<file path="src/rtl/out_mem_streamer_pkg.sv">
// Shared constants for the output-memory streamer: pixel geometry,
// memory word width and default image size.
package out_mem_streamer_pkg;
  localparam int PIX_W        = 8;
  localparam int PIX_PER_WORD = 16;
  localparam int MEM_DATA_W   = 128;
  localparam int ADDR_W       = 16;
  localparam int NUM_WORDS    = 4096;
endpackage

</file>
<file path="src/rtl/out_mem_streamer_word_fifo2.sv">
// Two-entry word FIFO between the memory read port and the pixel serializer.
// A push while full is accepted only when a pop happens in the same cycle.
module word_fifo2
  import out_mem_streamer_pkg::*;
#(
  parameter int W = MEM_DATA_W
) (
  input  logic         clk,
  input  logic         reset,
  input  logic         clr,
  input  logic         push,
  input  logic         pop,
  input  logic [W-1:0] din,
  output logic [W-1:0] dout,
  output logic         empty,
  output logic         full,
  output logic [1:0]   count
);

  logic [W-1:0] mem_q [2];
  logic [W-1:0] mem_d [2];
  logic         wr_ptr_q, wr_ptr_d;
  logic         rd_ptr_q, rd_ptr_d;
  logic [1:0]   count_q, count_d;
  logic         do_push, do_pop;

  always_comb begin
    do_pop   = pop && (count_q != 2'd0);
    do_push  = push && ((count_q != 2'd2) || do_pop);
    wr_ptr_d = wr_ptr_q;
    rd_ptr_d = rd_ptr_q;
    count_d  = count_q;
    mem_d    = mem_q;
    if (clr) begin
      wr_ptr_d = 1'b0;
      rd_ptr_d = 1'b0;
      count_d  = 2'd0;
    end else begin
      if (do_push) begin
        mem_d[wr_ptr_q] = din;
        wr_ptr_d        = ~wr_ptr_q;
      end
      if (do_pop) rd_ptr_d = ~rd_ptr_q;
      count_d = count_q + 2'(do_push) - 2'(do_pop);
    end
  end

  always_ff @(posedge clk or negedge reset) begin
    if (!reset) begin
      wr_ptr_q <= 1'b0;
      rd_ptr_q <= 1'b0;
      count_q  <= 2'd0;
    end else begin
      wr_ptr_q <= wr_ptr_d;
      rd_ptr_q <= rd_ptr_d;
      count_q  <= count_d;
    end
  end

  // Storage carries no reset; occupancy is tracked by count_q alone.
  always_ff @(posedge clk) begin
    mem_q <= mem_d;
  end

  assign dout  = mem_q[rd_ptr_q];
  assign empty = (count_q == 2'd0);
  assign full  = (count_q == 2'd2);
  assign count = count_q;

endmodule

</file>
<file path="src/rtl/out_mem_streamer.sv">
// Reads the equalized image back from output memory as wide words and
// serializes it into a one-pixel-per-beat valid/ready stream.
module out_mem_streamer
  import out_mem_streamer_pkg::*;
#(
  parameter int NUM_WORDS    = out_mem_streamer_pkg::NUM_WORDS,
  parameter int ADDR_W       = out_mem_streamer_pkg::ADDR_W,
  parameter int PIX_W        = out_mem_streamer_pkg::PIX_W,
  parameter int PIX_PER_WORD = out_mem_streamer_pkg::PIX_PER_WORD
) (
  input  logic                  clk,
  input  logic                  reset,
  input  logic                  enable,
  input  logic                  output_wt_done,
  input  logic [MEM_DATA_W-1:0] out_mem_rd_data,
  output logic [ADDR_W-1:0]     out_mem_rd_addr,
  output logic                  out_mem_rd_en,
  output logic [PIX_W-1:0]      pix_data,
  output logic                  pix_valid,
  input  logic                  pix_ready,
  output logic                  pix_last,
  output logic                  stream_done
);

  typedef enum logic [1:0] {ST_IDLE, ST_STREAM, ST_DONE} state_e;

  localparam int TOTAL_PIX = PIX_PER_WORD * NUM_WORDS;
  localparam int PCNT_W    = $clog2(TOTAL_PIX + 1);
  localparam int WCNT_W    = $clog2(NUM_WORDS + 1);
  localparam int IDX_W     = $clog2(PIX_PER_WORD);
  localparam logic [PCNT_W-1:0] LAST_PIX  = PCNT_W'(TOTAL_PIX - 1);
  localparam logic [WCNT_W-1:0] ALL_WORDS = WCNT_W'(NUM_WORDS);
  localparam logic [IDX_W-1:0]  IDX_LAST  = IDX_W'(PIX_PER_WORD - 1);

  state_e                  state_q, state_d;
  logic [WCNT_W-1:0]       issued_q, issued_d;
  logic [PCNT_W-1:0]       pix_cnt_q, pix_cnt_d;
  logic [IDX_W-1:0]        idx_q, idx_d;
  logic                    sr_vld_q, sr_vld_d;
  logic [MEM_DATA_W-1:0]   sr_q, sr_d;
  logic                    inflight_q, inflight_d;
  logic                    done_q, done_d;

  logic                    rd_en;
  logic                    xfer, last_beat, sr_free, is_last;
  logic [2:0]              occ;
  logic                    fifo_push, fifo_pop, fifo_clr;
  logic                    fifo_empty, fifo_full;
  logic [1:0]              fifo_count;
  logic [MEM_DATA_W-1:0]   fifo_dout;

  word_fifo2 #(.W(MEM_DATA_W)) u_fifo (
    .clk   (clk),
    .reset (reset),
    .clr   (fifo_clr),
    .push  (fifo_push),
    .pop   (fifo_pop),
    .din   (out_mem_rd_data),
    .dout  (fifo_dout),
    .empty (fifo_empty),
    .full  (fifo_full),
    .count (fifo_count)
  );

  assign is_last   = sr_vld_q && (pix_cnt_q == LAST_PIX);
  assign xfer      = sr_vld_q && pix_ready;
  assign last_beat = xfer && (idx_q == IDX_LAST);
  assign sr_free   = !sr_vld_q || last_beat;
  // Words owned by the block: in the serializer, queued, or still in flight.
  assign occ       = 3'(sr_vld_q) + 3'(fifo_count) + 3'(inflight_q);

  always_comb begin
    state_d   = state_q;
    issued_d  = issued_q;
    pix_cnt_d = pix_cnt_q;
    idx_d     = idx_q;
    sr_vld_d  = sr_vld_q;
    sr_d      = sr_q;
    done_d    = 1'b0;
    rd_en     = 1'b0;
    fifo_push = 1'b0;
    fifo_pop  = 1'b0;
    fifo_clr  = 1'b0;

    unique case (state_q)
      ST_IDLE: begin
        if (enable && output_wt_done) begin
          state_d   = ST_STREAM;
          issued_d  = '0;
          pix_cnt_d = '0;
        end
      end
      ST_STREAM: begin
        rd_en = (issued_q < ALL_WORDS) && (occ < 3'd2);
        if (rd_en) issued_d = issued_q + 1'b1;
        if (xfer) begin
          pix_cnt_d = pix_cnt_q + 1'b1;
          idx_d     = idx_q + 1'b1;
        end
        // Refill on the same edge the final pixel of a word leaves; a word
        // arriving with nothing queued bypasses the FIFO.
        if (sr_free) begin
          idx_d = '0;
          if (!fifo_empty) begin
            sr_d     = fifo_dout;
            sr_vld_d = 1'b1;
            fifo_pop = 1'b1;
          end else if (inflight_q) begin
            sr_d     = out_mem_rd_data;
            sr_vld_d = 1'b1;
          end else begin
            sr_vld_d = 1'b0;
          end
        end
        fifo_push = inflight_q && !(sr_free && fifo_empty) && (!fifo_full || fifo_pop);
        if (xfer && is_last) begin
          state_d = ST_DONE;
          done_d  = 1'b1;
        end
      end
      ST_DONE: begin
        if (!output_wt_done) state_d = ST_IDLE;
      end
      default: state_d = ST_IDLE;
    endcase

    if (!enable) begin
      state_d   = ST_IDLE;
      issued_d  = issued_q;
      sr_vld_d  = 1'b0;
      idx_d     = '0;
      done_d    = 1'b0;
      rd_en     = 1'b0;
      fifo_push = 1'b0;
      fifo_pop  = 1'b0;
      fifo_clr  = 1'b1;
    end

    inflight_d = rd_en;
  end

  always_ff @(posedge clk or negedge reset) begin
    if (!reset) begin
      state_q    <= ST_IDLE;
      issued_q   <= '0;
      pix_cnt_q  <= '0;
      idx_q      <= '0;
      sr_vld_q   <= 1'b0;
      inflight_q <= 1'b0;
      done_q     <= 1'b0;
    end else begin
      state_q    <= state_d;
      issued_q   <= issued_d;
      pix_cnt_q  <= pix_cnt_d;
      idx_q      <= idx_d;
      sr_vld_q   <= sr_vld_d;
      inflight_q <= inflight_d;
      done_q     <= done_d;
    end
  end

  always_ff @(posedge clk) begin
    sr_q <= sr_d;
  end

  assign out_mem_rd_en   = rd_en;
  assign out_mem_rd_addr = ADDR_W'(issued_q);
  assign pix_valid       = sr_vld_q;
  assign pix_data        = sr_vld_q ? sr_q[idx_q*PIX_W +: PIX_W] : '0;
  assign pix_last        = is_last;
  assign stream_done     = done_q;

endmodule

</file>
<file path="config.mk">
export PLATFORM = ihp-sg13g2
export DESIGN_NAME = out_mem_streamer
export DESIGN_NICKNAME = d
export VERILOG_FILES = /design/src/rtl/out_mem_streamer_pkg.sv /design/src/rtl/out_mem_streamer_word_fifo2.sv /design/src/rtl/out_mem_streamer.sv
export SDC_FILE = /design/constraint.sdc
export NUM_CORES = 1
export LEC_CHECK = 0
export BUFFER_PORTS_ARGS = -buffer_cell sg13g2_buf_2
export CAP_MARGIN = 10
export CORE_MARGIN = 35
export CORE_UTILIZATION = 45
export DETAILED_ROUTE_END_ITERATION = 8
export SLEW_MARGIN = 20
export SYNTH_ARGS = -nofsm -noshare
export SYNTH_HDL_FRONTEND = slang
export SYNTH_HIERARCHICAL = 1
export SYNTH_SLANG_ARGS = --single-unit
</file>
<file path="constraint.sdc">
create_clock -name clk -period 4.2 [get_ports clk]
set_clock_uncertainty 0.1 [all_clocks]
set_input_delay 0.42 -clock clk [delete_from_list [all_inputs] [get_ports clk]]
set_output_delay 0.42 -clock clk [all_outputs]
set_load 0.02 [all_outputs]
</file>
Word level (Yosys, flattened, before mapping):

Cells that the tools add are included.

* output and inout bits: 28
* register bits: 427
* logic and storage cells: 123

* magnitude comparators: 5
* shifts and indexed selects: 1
* equality and inequality tests: 18
* reductions and logical operators: 29
* add/subtract/negate cells: 7
* bitwise operators: 4
* multiplexer cells: 46

Operator list (count)
* $mux 128: 6
* $bwmux 256: 1
* $demux 128 s1: 1
* $shiftx 128x8->8: 1
* $mux 17: 2
* $pmux 17 s2: 1
* $mux 13: 2
* $pmux 13 s2: 1
* $mux 1: 21
* $add 17x1->17 const B: 1
* $eq 17x16->1 const B: 1
* $mux 4: 4
* $add 13x1->13 const B: 1
* $lt 13x13->1 const B: 1
* $logic_and 1x1->1: 12
* $mux 2: 5
* $ne 2x2->1 const B: 5
* $ne 3x3->1 const B: 3
* $reduce_and 3->1: 3
* $mux 8: 1
* $ne 2x1->1 const B: 4
* $pmux 2 s3: 1
* $reduce_and 2->1: 3
* $add 4x1->4 const B: 1
* other kinds (18): 28

Depth between registers and ports, before layout:

Gate-level depths: netlist of run 1.

* depth after elaboration: 13
* mapped depth: 12
* gate-level depth less buffers: 8

Modules after synthesis:

The synthesis of run 1 kept the hierarchy.

By module, submodules not included
* word_fifo2: cells an instance 715, area an instance 21023.5 µm², instances 1
* out_mem_streamer: cells an instance 1039, area an instance 17387.4 µm², instances 1

Worst setup path after synthesis of run 1:

OpenSTA, ideal clock, no wires.

* kind: input to register
* start: input pix_ready
* end: register u_fifo/mem_q[128] in the netlist's numbering
* data arrival time: 1872 ps
* slack: 2107 ps
* required time: 3978 ps
* setup time: 122 ps
* stages: 10
* cells stage by stage: buf_2 nand2_1 o21ai_1 mux2_1 nor3_1 o21ai_1 nor3_2 buf_16 buf_16 mux2_1

* word-level cells in the longest chain between the ends: 11
* elaborated cells between the ends (all ways): 18
* classes of those cells: mux: 6; reduce/logical: 12

Ends and longest elaborated chain
* start, declared: RTL line out_mem_streamer.sv:20 `input logic pix_ready,`
* $logic_and 1x1->1 (*): RTL line out_mem_streamer.sv:66 `assign xfer = sr_vld_q && pix_ready;`
* $logic_and 1x1->1 (*): RTL line out_mem_streamer.sv:67 `assign last_beat = xfer && (idx_q == IDX_LAST);`
* $logic_or 1x1->1 (*): RTL line out_mem_streamer.sv:68 `assign sr_free = !sr_vld_q || last_beat;`
* $mux 1 / $logic_and 1x1->1 (equally long branches): RTL line out_mem_streamer.sv:102, out_mem_streamer.sv:115
* $mux 1 / $logic_not 1->1 (equally long branches): RTL line out_mem_streamer.sv:85, out_mem_streamer.sv:115
* $logic_or 1x1->1 / $logic_and 1x1->1 (equally long branches): RTL line out_mem_streamer.sv:115 `fifo_push = inflight_q && !(sr_free && fifo_empty) && (!fifo_full || fifo_pop);`
* $logic_and 1x1->1 (*): RTL line out_mem_streamer.sv:115
* $mux 1 (*): RTL line out_mem_streamer.sv:85 `unique case (state_q)`
* $mux 1 (*): RTL line out_mem_streamer.sv:127 `if (!enable) begin`
* net fifo_push: RTL line out_mem_streamer.sv:47 `logic fifo_push, fifo_pop, fifo_clr;`
* $logic_and 1x1->1 (*): RTL line out_mem_streamer_word_fifo2.sv:29 `do_push = push && ((count_q != 2'd2) || do_pop);`
* $reduce_and 2->1 (no line) (*)
* end signal, assigned: RTL line out_mem_streamer_word_fifo2.sv:62 `mem_q <= mem_d;`
* end, declared: RTL line out_mem_streamer_word_fifo2.sv:20 `logic [W-1:0] mem_q [2];`

Mark *: on every way through the listed nets, which the timed path passes. The rest lies on a longest branch. The select of a mux whose other input is x is not followed.
A chain may end at the register's enable or synchronous reset.

Final worst setup path of run 1:

* start: register idx_q[2]
* end: register u_fifo/mem_q[178] in the netlist's numbering

* word-level cells in the longest chain between the ends: 11
* elaborated cells between the ends (all ways): 18
* classes of those cells: eq/ne: 1; mux: 6; reduce/logical: 11

Ends and longest elaborated chain
* start, declared: RTL line out_mem_streamer.sv:38 `logic [IDX_W-1:0] idx_q, idx_d;`
* start signal, assigned: RTL line out_mem_streamer.sv:155 `idx_q <= idx_d;`
* $eq 4x4->1 (*): RTL line out_mem_streamer.sv:67
* $logic_and 1x1->1 (*): RTL line out_mem_streamer.sv:67
* $logic_or 1x1->1 (*): RTL line out_mem_streamer.sv:68
* $mux 1 / $logic_and 1x1->1 (equally long branches): RTL line out_mem_streamer.sv:102, out_mem_streamer.sv:115
* $mux 1 / $logic_not 1->1 (equally long branches): RTL line out_mem_streamer.sv:85, out_mem_streamer.sv:115
* $logic_or 1x1->1 / $logic_and 1x1->1 (equally long branches): RTL line out_mem_streamer.sv:115
* $logic_and 1x1->1 (*): RTL line out_mem_streamer.sv:115
* $mux 1 (*): RTL line out_mem_streamer.sv:85
* $mux 1 (*): RTL line out_mem_streamer.sv:127
* net fifo_push: RTL line out_mem_streamer.sv:47
* $logic_and 1x1->1 (*): RTL line out_mem_streamer_word_fifo2.sv:29
* $reduce_and 2->1 (no line) (*)

Marked as above.

==> results of run 1 <==
-- cells by family after synthesis --
kind of cell    after synthesis  synth area share (%)
compound gates              325                  7.72
xor+xnor                     10                 0.378
buf+inv                     164                  6.40
flops                       427                  54.5
other cells                   3                0.0567
mux                         431                  22.2
simple gates                394                  8.81
-- layout by cell type (no fill, tap or decap) --
cell type,synthesis,routed
buf_4,9,1
buf_16,14,66
or2_1,3,3
and3_1,1,1
xnor2_1,9,9
nand3b_1,2,2
nand2b_1,10,10
nor2b_1,133,133
nand4_1,10,10
nand2_1,148,148
a21oi_1,147,147
xor2_1,1,1
a22oi_1,1,1
nor2_1,25,25
o21ai_1,173,173
inv_2,1,1
buf_1,70,181
nor4_1,7,7
buf_2,14,164
nor2_2,1,1
tiehi,2,384
inv_1,15,15
tielo,1,3
nor3_1,10,10
and4_1,4,4
nand2b_2,1,1
dfrbpq_1,427,427
nand3_1,23,23
a21o_1,4,4
mux4_1,35,35
or3_1,2,2
and2_1,9,9
mux2_1,396,396
nor3_2,3,3
nor4_2,2,2
-- synthesized netlist by cell type, types with 7 or more instances --
master / number
nand3_1: 23
nand4_1: 10
buf_2: 14
mux2_1: 396
nor4_1: 7
nor2_1: 25
dfrbpq_1: 427
buf_1: 70
nor3_1: 10
buf_16: 14
nor2b_1: 133
buf_4: 9
nand2b_1: 10
xnor2_1: 9
and2_1: 9
mux4_1: 35
a21oi_1: 147
nand2_1: 148
inv_1: 15
buf_8: 41
o21ai_1: 173
-- critical path: stages (launching register included) --
cell and delay [ns]:
dfrbpq_1 0.33, nand3_1 0.13, o21ai_1 0.22, mux2_1 0.21, nor3_1 0.22, o21ai_1 0.18
nor3_2 0.46, buf_1 0.39, buf_1 0.29, mux2_1 0.21
-- stage by stage --
step                      utilization, %  hold slack, ns  cells
after floorplan                        -           0.162   2138
after global placement              49.7           0.173   2336
after detailed placement            49.7           0.177   2336
after CTS                           53.2           0.168   2402
after global routing                53.2           0.162   2402
final                               53.2           0.178   2402
-- cell type report --
cell class / count / share of cell area (%)
clock buffer: 66 / 6.71
inverter: 16 / 0.199
multi-input combinational: 1160 / 33.6
sequential: 427 / 46.9
tie: 387 / 6.29
timing repair buffer: 346 / 6.31
-- worst paths after layout --
check	start	slack, ns	cells past startpoint	end
worst max-delay path	idx_q[2]	1.34	9	u_fifo/mem_q[178]
worst min-delay path	sr_q[10]	0.18	2	sr_q[10]
worst max register to register	idx_q[2]	1.34	9	u_fifo/mem_q[178]
worst min register to register	sr_q[10]	0.18	2	sr_q[10]
max in group asynchronous	reset	3.26	3	idx_q[1]
min in group asynchronous	reset	0.22	1	pix_cnt_q[4]
-- metal layers --
| metal | part of all wire [%] | vias to the layer above |
|---|---|---|
| Metal5 | 0.0041 | - |
| Metal4 | 0.82 | 2 |
| Metal3 | 50 | 108 |
| Metal2 | 49 | 6095 |
| Metal1 | - | 7444 |
-- state kept, by name, indices dropped and copies added, names as in the netlist --
register and cells:
u_fifo/mem_q 256, sr_q 128, pix_cnt_q 17, issued_q 13, idx_q 4, state_q 2, u_fifo/count 2, inflight_q 1
pix_valid 1, stream_done 1, u_fifo/rd_ptr_q 1, u_fifo/wr_ptr_q 1
-- report_power, final --
part	switching [mW]	internal, mW	total (mW)
Combinational	0.350	0.304	0.654
Clock	1.19	2.28	3.48
Sequential	0.208	6.20	6.40
==> impl_metrics.tcl, run 1 <==
set metrics [dict create \
    initial_core_util_pct 45.8 \
    core_mm2 0.0838 \
    area_growth_pct 16.2 \
    final.min_clock_period_ns 2.86 \
    irDropWorstVdd_mv 5.63 \
    syn-cell-area_mm2 0.0384 \
    ys_seq_elements 427 \
    dp_slack_ns 1.18 \
    period_share_pct 68.2 \
    hold_violations 0 \
    seq_area_mm2 0.0209 \
    clockBufferDepth 3 \
    worst_slack_ns 1.34 \
    drc 0 \
    synth_flop_cell "dfrbpq_1" \
    tritoncts "built" \
    diodes 0 \
    critical_path_class "reg2reg" \
    drtIter0Drc 510 \
    cts_hold_buffers 0 \
    dpl-instance-area_mm2 0.0416 \
    cap_violations 0 \
    rows 76 \
    die_x_um 362 \
    yosys.area.top_type "dfrbpq_1" \
    crit_path_end_kind "register" \
    tightest_slew_ns 0.532 \
    cp_max_fo 8 \
    stdcell_area_mm2 0.0446 \
    antenna_found_initial 0 \
    use_metal3_pct 12.9 \
    grt_use_total_pct 7.00 \
    ant_nets 0 \
    wl_metal2_mm 35.7 \
    clk_pin_slew_ns 0.03 \
    multi_input_area_mm2 0.0150 \
    syn-instance-count 1754 \
    grt_pass1_vias 14679 \
    yosysTopAreaCellShare_pct 54.5 \
    num-nets-final 2534 \
    fp.dieArea_mm2 0.131 \
    grt.metal2_usage_pct 15.3 \
    wire_per_inst_um 30.1 \
    finalMaxSlewViolations 0 \
    io_pins 161 \
    clock_latency_ns 0.29 \
    max_slew_margin_pct 78.8 \
    max_freq_mhz 349 \
    setup_viol 0 \
    cts_root_buf "buf_16" \
    syn_area_per_cell_um2 21.9 \
    num_vias 13649 \
    cp-start-kind "register" \
    crit_required_ns 4.27 \
    worstPathArrival_ns 2.93 \
    grt_max_degree 9 \
    port_buffers 157 \
    fill_cells 4465 \
    overflow 0 \
    vias_per_cell 5.68 \
    post_synth_num_cell_types 36 \
    yosysWarnings 4 \
    drv_fanout 0 \
    die_h_um 362 \
    finalWeightedCongestion 0.526 \
    top_usage_layer "Metal2" \
    power.density_mw_per_mm2 236 \
    wl_mm 72.4 \
    metal3RoutedLength_mm 36.1 \
    power.leakage_nw 2720 \
    yosysSeqAreaShare_pct 54.5 \
    timing.setup.tns_ns 0 \
    hold_class "reg2reg" \
    rsz0062_at_grt "false" \
    hpwl_mm 58.5 \
    use_metal4_pct 0.0569 \
    tap_cells 0 \
    grt_first_pass_wirelength_mm 107 \
    cts_setup_buffers 0 \
    layout-drive-gt1-share_pct 9.95 \
    firstDrtPassIters 4 \
    h-tree-depth 3 \
    cts_made_buffers 63 \
    wl_metal4_um 594 \
    power_mw 10.5 \
    ctsResizeCount 0 \
    yosys-top-cells-area "dfrbpq_1 54%, mux2_1 19%, o21ai_1 4.1%, mux4_1 3.5%, a21oi_1 3.5%" \
    cts_sinks 427 \
    status "completed" \
]
No activity file was read; power rests on OpenSTA's default activity.
==> inputs of run 2 (changes only) <==
==> constraint.sdc (replaced) <==
create_clock -name clk -period 2.75 [get_ports clk]
set_clock_uncertainty 0.1 [all_clocks]
set_input_delay 0.275 -clock clk [delete_from_list [all_inputs] [get_ports clk]]
set_output_delay 0.275 -clock clk [all_outputs]
set_load 0.02 [all_outputs]
==> run 2 against run 1 <==
Sequential power up 54%. Final area up 0.37%. Non-clock buffer count up 3. Hold slack worse by 0.096 ns. Critical path type is now reg2out. Critical endpoint is now pix_data[7]. Highest routed layer unchanged.
==> impl_metrics.tcl, run 2 (same netlist as run 1, synthesis figures left out) <==
set metrics [dict create \
    status "completed" \
    hold_violations 0 \
    grt_first_pass_wirelength_mm 111 \
    num-nets-final 2537 \
    port_buffers 157 \
    crit_required_ns 2.38 \
    cap_violations 0 \
    antenna_found_initial 0 \
    core_mm2 0.0838 \
    place_inst 2339 \
    initial_core_util_pct 45.8 \
    cp.depth 8 \
    max_slew_margin_pct 85.0 \
    ant_nets 0 \
    cts_hold_buffers 0 \
    seq_power_share_pct 60.9 \
    holdPathEnd "state_q[1]" \
    finalMaxSlewViolations 0 \
    clock_latency_ns 0.29 \
    tritoncts "built" \
    firstDrtPassIters 4 \
    reg2reg_depth 10 \
    slowest_stage "buf_1" \
    num_vias 13886 \
    grt_use_total_pct 7.29 \
    finalWeightedCongestion 0.529 \
    cts_root_buf "buf_16" \
    io_pins 161 \
    tap_cells 0 \
    clk_pin_slew_ns 0.03 \
    largest_reg_flops 256 \
    grt_pass1_vias 15095 \
    top_regs "u_fifo/mem_q: 256 flops, sr_q: 128 flops, pix_cnt_q: 17 flops" \
    hold_depth 3 \
    clkPwrFrac_pct 33.0 \
    r2r_slack_ns 0.35 \
    cp-start-kind "register" \
    cts_setup_buffers 0 \
    area_growth_pct 16.6 \
    h-tree-depth 3 \
    irDropWorstVdd_mv 15.5 \
    cts_sinks 427 \
    switchingPower_mw 2.73 \
    critPathBufInv 4 \
    vias_per_cell 5.77 \
    hpwl_mm 60.6 \
    p_sw_share_pct 16.9 \
    wl_mm 75.1 \
    diodes 0 \
    cts_made_buffers 63 \
    power.leakage_nw 2710 \
    fp.dieArea_mm2 0.131 \
    rows 76 \
    crit_path_end_kind "output port" \
    grt_max_degree 9 \
    drc 0 \
    top_register "u_fifo/mem_q" \
    worstHoldStart "output_wt_done" \
    cp_top_family "buffers and inverters" \
    hold_class "in2reg" \
    ctsResizeCount 0 \
    clockBufferDepth 3 \
    die_h_um 362 \
    p_int_mw 13.4 \
    whs_ns 0.0825 \
    final_cells 2405 \
    drv_fanout 0 \
    pwr-share-comb_pct 6.1 \
    fill_cells 4469 \
    die_x_um 362 \
    critical_path_class "reg2out" \
    cpPeakStageDelay_ns 0.34 \
    drtIter0Drc 587 \
    wl_metal2_mm 36.9 \
    path_cells "buf_1 > buf_1 > buf_2 > mux4_1 > mux2_1 > o21ai_1 > a21oi_1 > buf_2" \
    period_share_pct 92.0 \
    final_common_cell "dfrbpq_1" \
    wl_metal4_um 793 \
    rsz0062_at_grt "false" \
    timing.rr.end "u_fifo/mem_q[130]" \
    cp_max_fo 8 \
    tightest_slew_ns 0.375 \
    timing.setup.tns_ns 0 \
    metal3RoutedLength_mm 37.2 \
    layout-drive-gt1-share_pct 10.7 \
    overflow 0 \
    max_freq_mhz 395 \
    final.min_clock_period_ns 2.53 \
    wire_per_inst_um 31.2 \
    setup_viol 0 \
    timing.rr.start "idx_q[0]" \
    power.density_mw_per_mm2 361 \
    layout_common_cells "427 x dfrbpq_1, 396 x mux2_1, 384 x tiehi" \
    worstPathArrival_ns 2.16 \
]
## run 2: how the worst max path moves through the flow
stage                                from                end
after floorplan           u_fifo/count[0]  u_fifo/mem_q[128]
after global placement           idx_q[2]        pix_data[6]
after detailed placement        pix_ready  u_fifo/mem_q[130]
after CTS                        idx_q[2]        pix_data[7]
after global routing             idx_q[2]        pix_data[7]
final                            idx_q[2]        pix_data[7]
## run 2: through the flow
stage          cell area (µm²)  setup slack [ns]  utilization [%]  total power [mW]
2_1_floorplan            41200             0.723                -              10.4
3_5_place_dp             41800             0.337             49.9              10.9
3_3_place_gp             41800             0.442             49.9              10.9
5_1_grt                  44800            0.0530             53.4              16.6
6_report                 44800             0.220             53.4              16.2
4_1_cts                  44800            0.0411             53.4              16.2
## run 2: power groups by stage
stage / combinational, mW / sequential [mW] / clock, mW
final: 0.980 / 9.84 / 5.33
after global routing: 1.11 / 9.90 / 5.59
after CTS: 0.975 / 9.85 / 5.37
after detailed placement: 0.968 / 9.92 / 0
after global placement: 0.935 / 9.92 / 0
after floorplan: 0.702 / 9.70 / 0
## run 2: area by class of cell
cell class                      instances  area (µm²)  area share (%)
Sequential cell                       427       20900            46.7
Multi-Input combinational cell       1160       15000            33.5
Clock buffer                           66        2990            6.68
Timing Repair Buffer                  349        2980            6.65
Tie cell                              387        2810            6.27
Inverter                               16        88.9           0.198
## run 2: layer usage
metal   part of all wire [%]  global-route usage, %  vias to the layer above
Metal1                     -                      -                     7452
Metal4                   1.1                 0.0316                        7
Metal2                    49                   16.1                     6265
Metal5                  0.14                      0                        -
Metal3                    50                   13.3                      162
## run 2: worst register-to-register path: cells and delay by family (launching register included)
| kind | cells | stage delay, ns |
|---|---|---|
| buffers and inverters | 3 | 0.49 |
| and+or+nand+nor | 3 | 0.53 |
| muxes | 2 | 0.42 |
| AOI/OAI and AO/OA | 2 | 0.48 |
| DFF | 1 | 0.26 |
==> inputs of run 3 (changes only) <==
--- a/config.mk
+++ b/config.mk
@@ -10,6 +10,7 @@
 export CORE_MARGIN = 35
 export CORE_UTILIZATION = 45
 export DETAILED_ROUTE_END_ITERATION = 8
+export RECOVER_POWER = 25
 export SLEW_MARGIN = 20
 export SYNTH_ARGS = -nofsm -noshare
 export SYNTH_HDL_FRONTEND = slang
==> run 3 against run 2 <==
First-iteration DRC count down 2.2%. Sequential share of layout area up 0.083 points. Clock-buffer cell count did not move. Utilization down 0.095 points. Via count fell by 0.12%. Combinational power fell by 0.4%. Total power about the same. Sequential power about the same. Critical path type unchanged.
==> impl_metrics.tcl, run 3 (same netlist as run 1, synthesis figures left out) <==
set metrics [dict create \
    fp.dieArea_mm2 0.131 \
    cts_hold_buffers 0 \
    hold_depth 3 \
    drv_fanout 0 \
    io_pins 161 \
    tap_cells 0 \
    tritoncts "built" \
    port_buffers 157 \
    drtIter0Drc 574 \
    grt_pass1_vias 15095 \
    cts_setup_buffers 0 \
    crit_required_ns 2.38 \
    final_common_cell "dfrbpq_1" \
    dp_slack_ns 0.337 \
    wl_mm 75.0 \
    die_x_um 362 \
    grt_max_degree 9 \
    antenna_found_initial 0 \
    period_share_pct 92.5 \
    final.min_clock_period_ns 2.54 \
    holdPathEnd "state_q[1]" \
    ant_nets 0 \
    irDropWorstVdd_mv 15.5 \
    fill_cells 4486 \
    clockBufferDepth 3 \
    worstPathArrival_ns 2.17 \
    cap_violations 0 \
    area_growth_pct 16.4 \
    num_vias 13870 \
    place_inst 2339 \
    rows 76 \
    crit_path_end_kind "output port" \
    grt_use_total_pct 7.29 \
    wire_per_inst_um 31.2 \
    timing.rr.end "u_fifo/mem_q[130]" \
    power.density_mw_per_mm2 361 \
    die_h_um 362 \
    power.leakage_nw 2710 \
    vias_per_cell 5.77 \
    power_mw 16.2 \
    finalWeightedCongestion 0.529 \
    top_register "u_fifo/mem_q" \
    timing.rr.start "idx_q[0]" \
    status "completed" \
    hpwl_mm 60.6 \
    hold_violations 0 \
    h-tree-depth 3 \
    max_freq_mhz 393 \
    r2r_slack_ns 0.36 \
    overflow 0 \
    cts_root_buf "buf_16" \
    hold_class "in2reg" \
    worst_slack_ns 0.207 \
    clk_pin_slew_ns 0.03 \
    drc 0 \
    layout-drive-gt1-share_pct 9.73 \
    layout_common_cells "427 x dfrbpq_1, 396 x mux2_1, 384 x tiehi" \
    setup_viol 0 \
    max_slew_margin_pct 82.0 \
    firstDrtPassIters 4 \
    critical_path_class "reg2out" \
    largest_reg_flops 256 \
    initial_core_util_pct 45.8 \
    finalMaxSlewViolations 0 \
    diodes 0 \
    cp-start-kind "register" \
    whs_ns 0.0839 \
    reg2reg_depth 10 \
    top_regs "u_fifo/mem_q: 256 flops, sr_q: 128 flops, pix_cnt_q: 17 flops" \
    timing.setup.tns_ns 0 \
    num-nets-final 2537 \
    cp_max_fo 8 \
    cts_made_buffers 63 \
    cts_sinks 427 \
    core_mm2 0.0838 \
    worstHoldStart "output_wt_done" \
    cp-startpoint "idx_q[2]" \
    clock_latency_ns 0.29 \
    grt_first_pass_wirelength_mm 111 \
    final_cells 2405 \
    rsz0062_at_grt "false" \
    tightest_slew_ns 0.451 \
    ctsResizeCount 0 \
]
run 3: changes by cell type in the layout (fill, tap and decap cells not counted):
cell	before	now
buf_8	7	6
nor3_2	3	2
buf_4	2	1
nor3_1	10	11
nor2_2	1	0
nor4_1	7	8
buf_2	175	156
nor2_1	25	26
buf_1	165	186
nor4_2	2	1
run 3: how the worst max path moves through the flow:
stage	endpoint	depth (start not counted)
floorplan	u_fifo/mem_q[128]	12
global placement	pix_data[6]	7
detailed placement	u_fifo/mem_q[130]	11
CTS	pix_data[7]	8
global route	pix_data[7]	8
finish	pix_data[7]	8
run 3: power by group:
part / total [mW] / switching [mW] / internal [mW]
clock: 5.34 / 1.85 / 3.49
sequential: 9.84 / 0.377 / 9.47
combinational: 0.976 / 0.514 / 0.461
run 3: area by class of cell:
cell class / count / area (µm²) / share of cell area [%]
Clock buffer: 66 / 2990 / 6.69
Inverter: 16 / 88.9 / 0.199
Tie cell: 387 / 2810 / 6.28
Timing Repair Buffer: 349 / 2920 / 6.53
Multi-Input combinational cell: 1160 / 15000 / 33.5
Sequential cell: 427 / 20900 / 46.8
run 3: routing by layer:
| metal | up-vias | share of wire [%] | wire (µm) | GRT usage, % |
|---|---|---|---|---|
| Metal5 | - | 0 | 0 | 0 |
| Metal4 | 2 | 1.3 | 948 | 0.0316 |
| Metal3 | 163 | 50 | 37300 | 13.3 |
| Metal2 | 6252 | 49 | 36700 | 16.1 |
| Metal1 | 7453 | - | - | - |
run 3: stage by stage:
stage | instance area [µm²] | util [%]
5_1_grt | 44700 | 53.3
4_1_cts | 44800 | 53.4
2_1_floorplan | 41200 | -
3_3_place_gp | 41800 | 49.9
6_report | 44700 | 53.3
3_5_place_dp | 41800 | 49.9
run 3: critical path: stages (launching register included):
cell and delay, ns:
dfrbpq_1 0.25, buf_1 0.26, buf_1 0.34, buf_2 0.27, mux4_1 0.27, mux2_1 0.12, o21ai_1 0.09, a21oi_1 0.12
buf_2 0.16
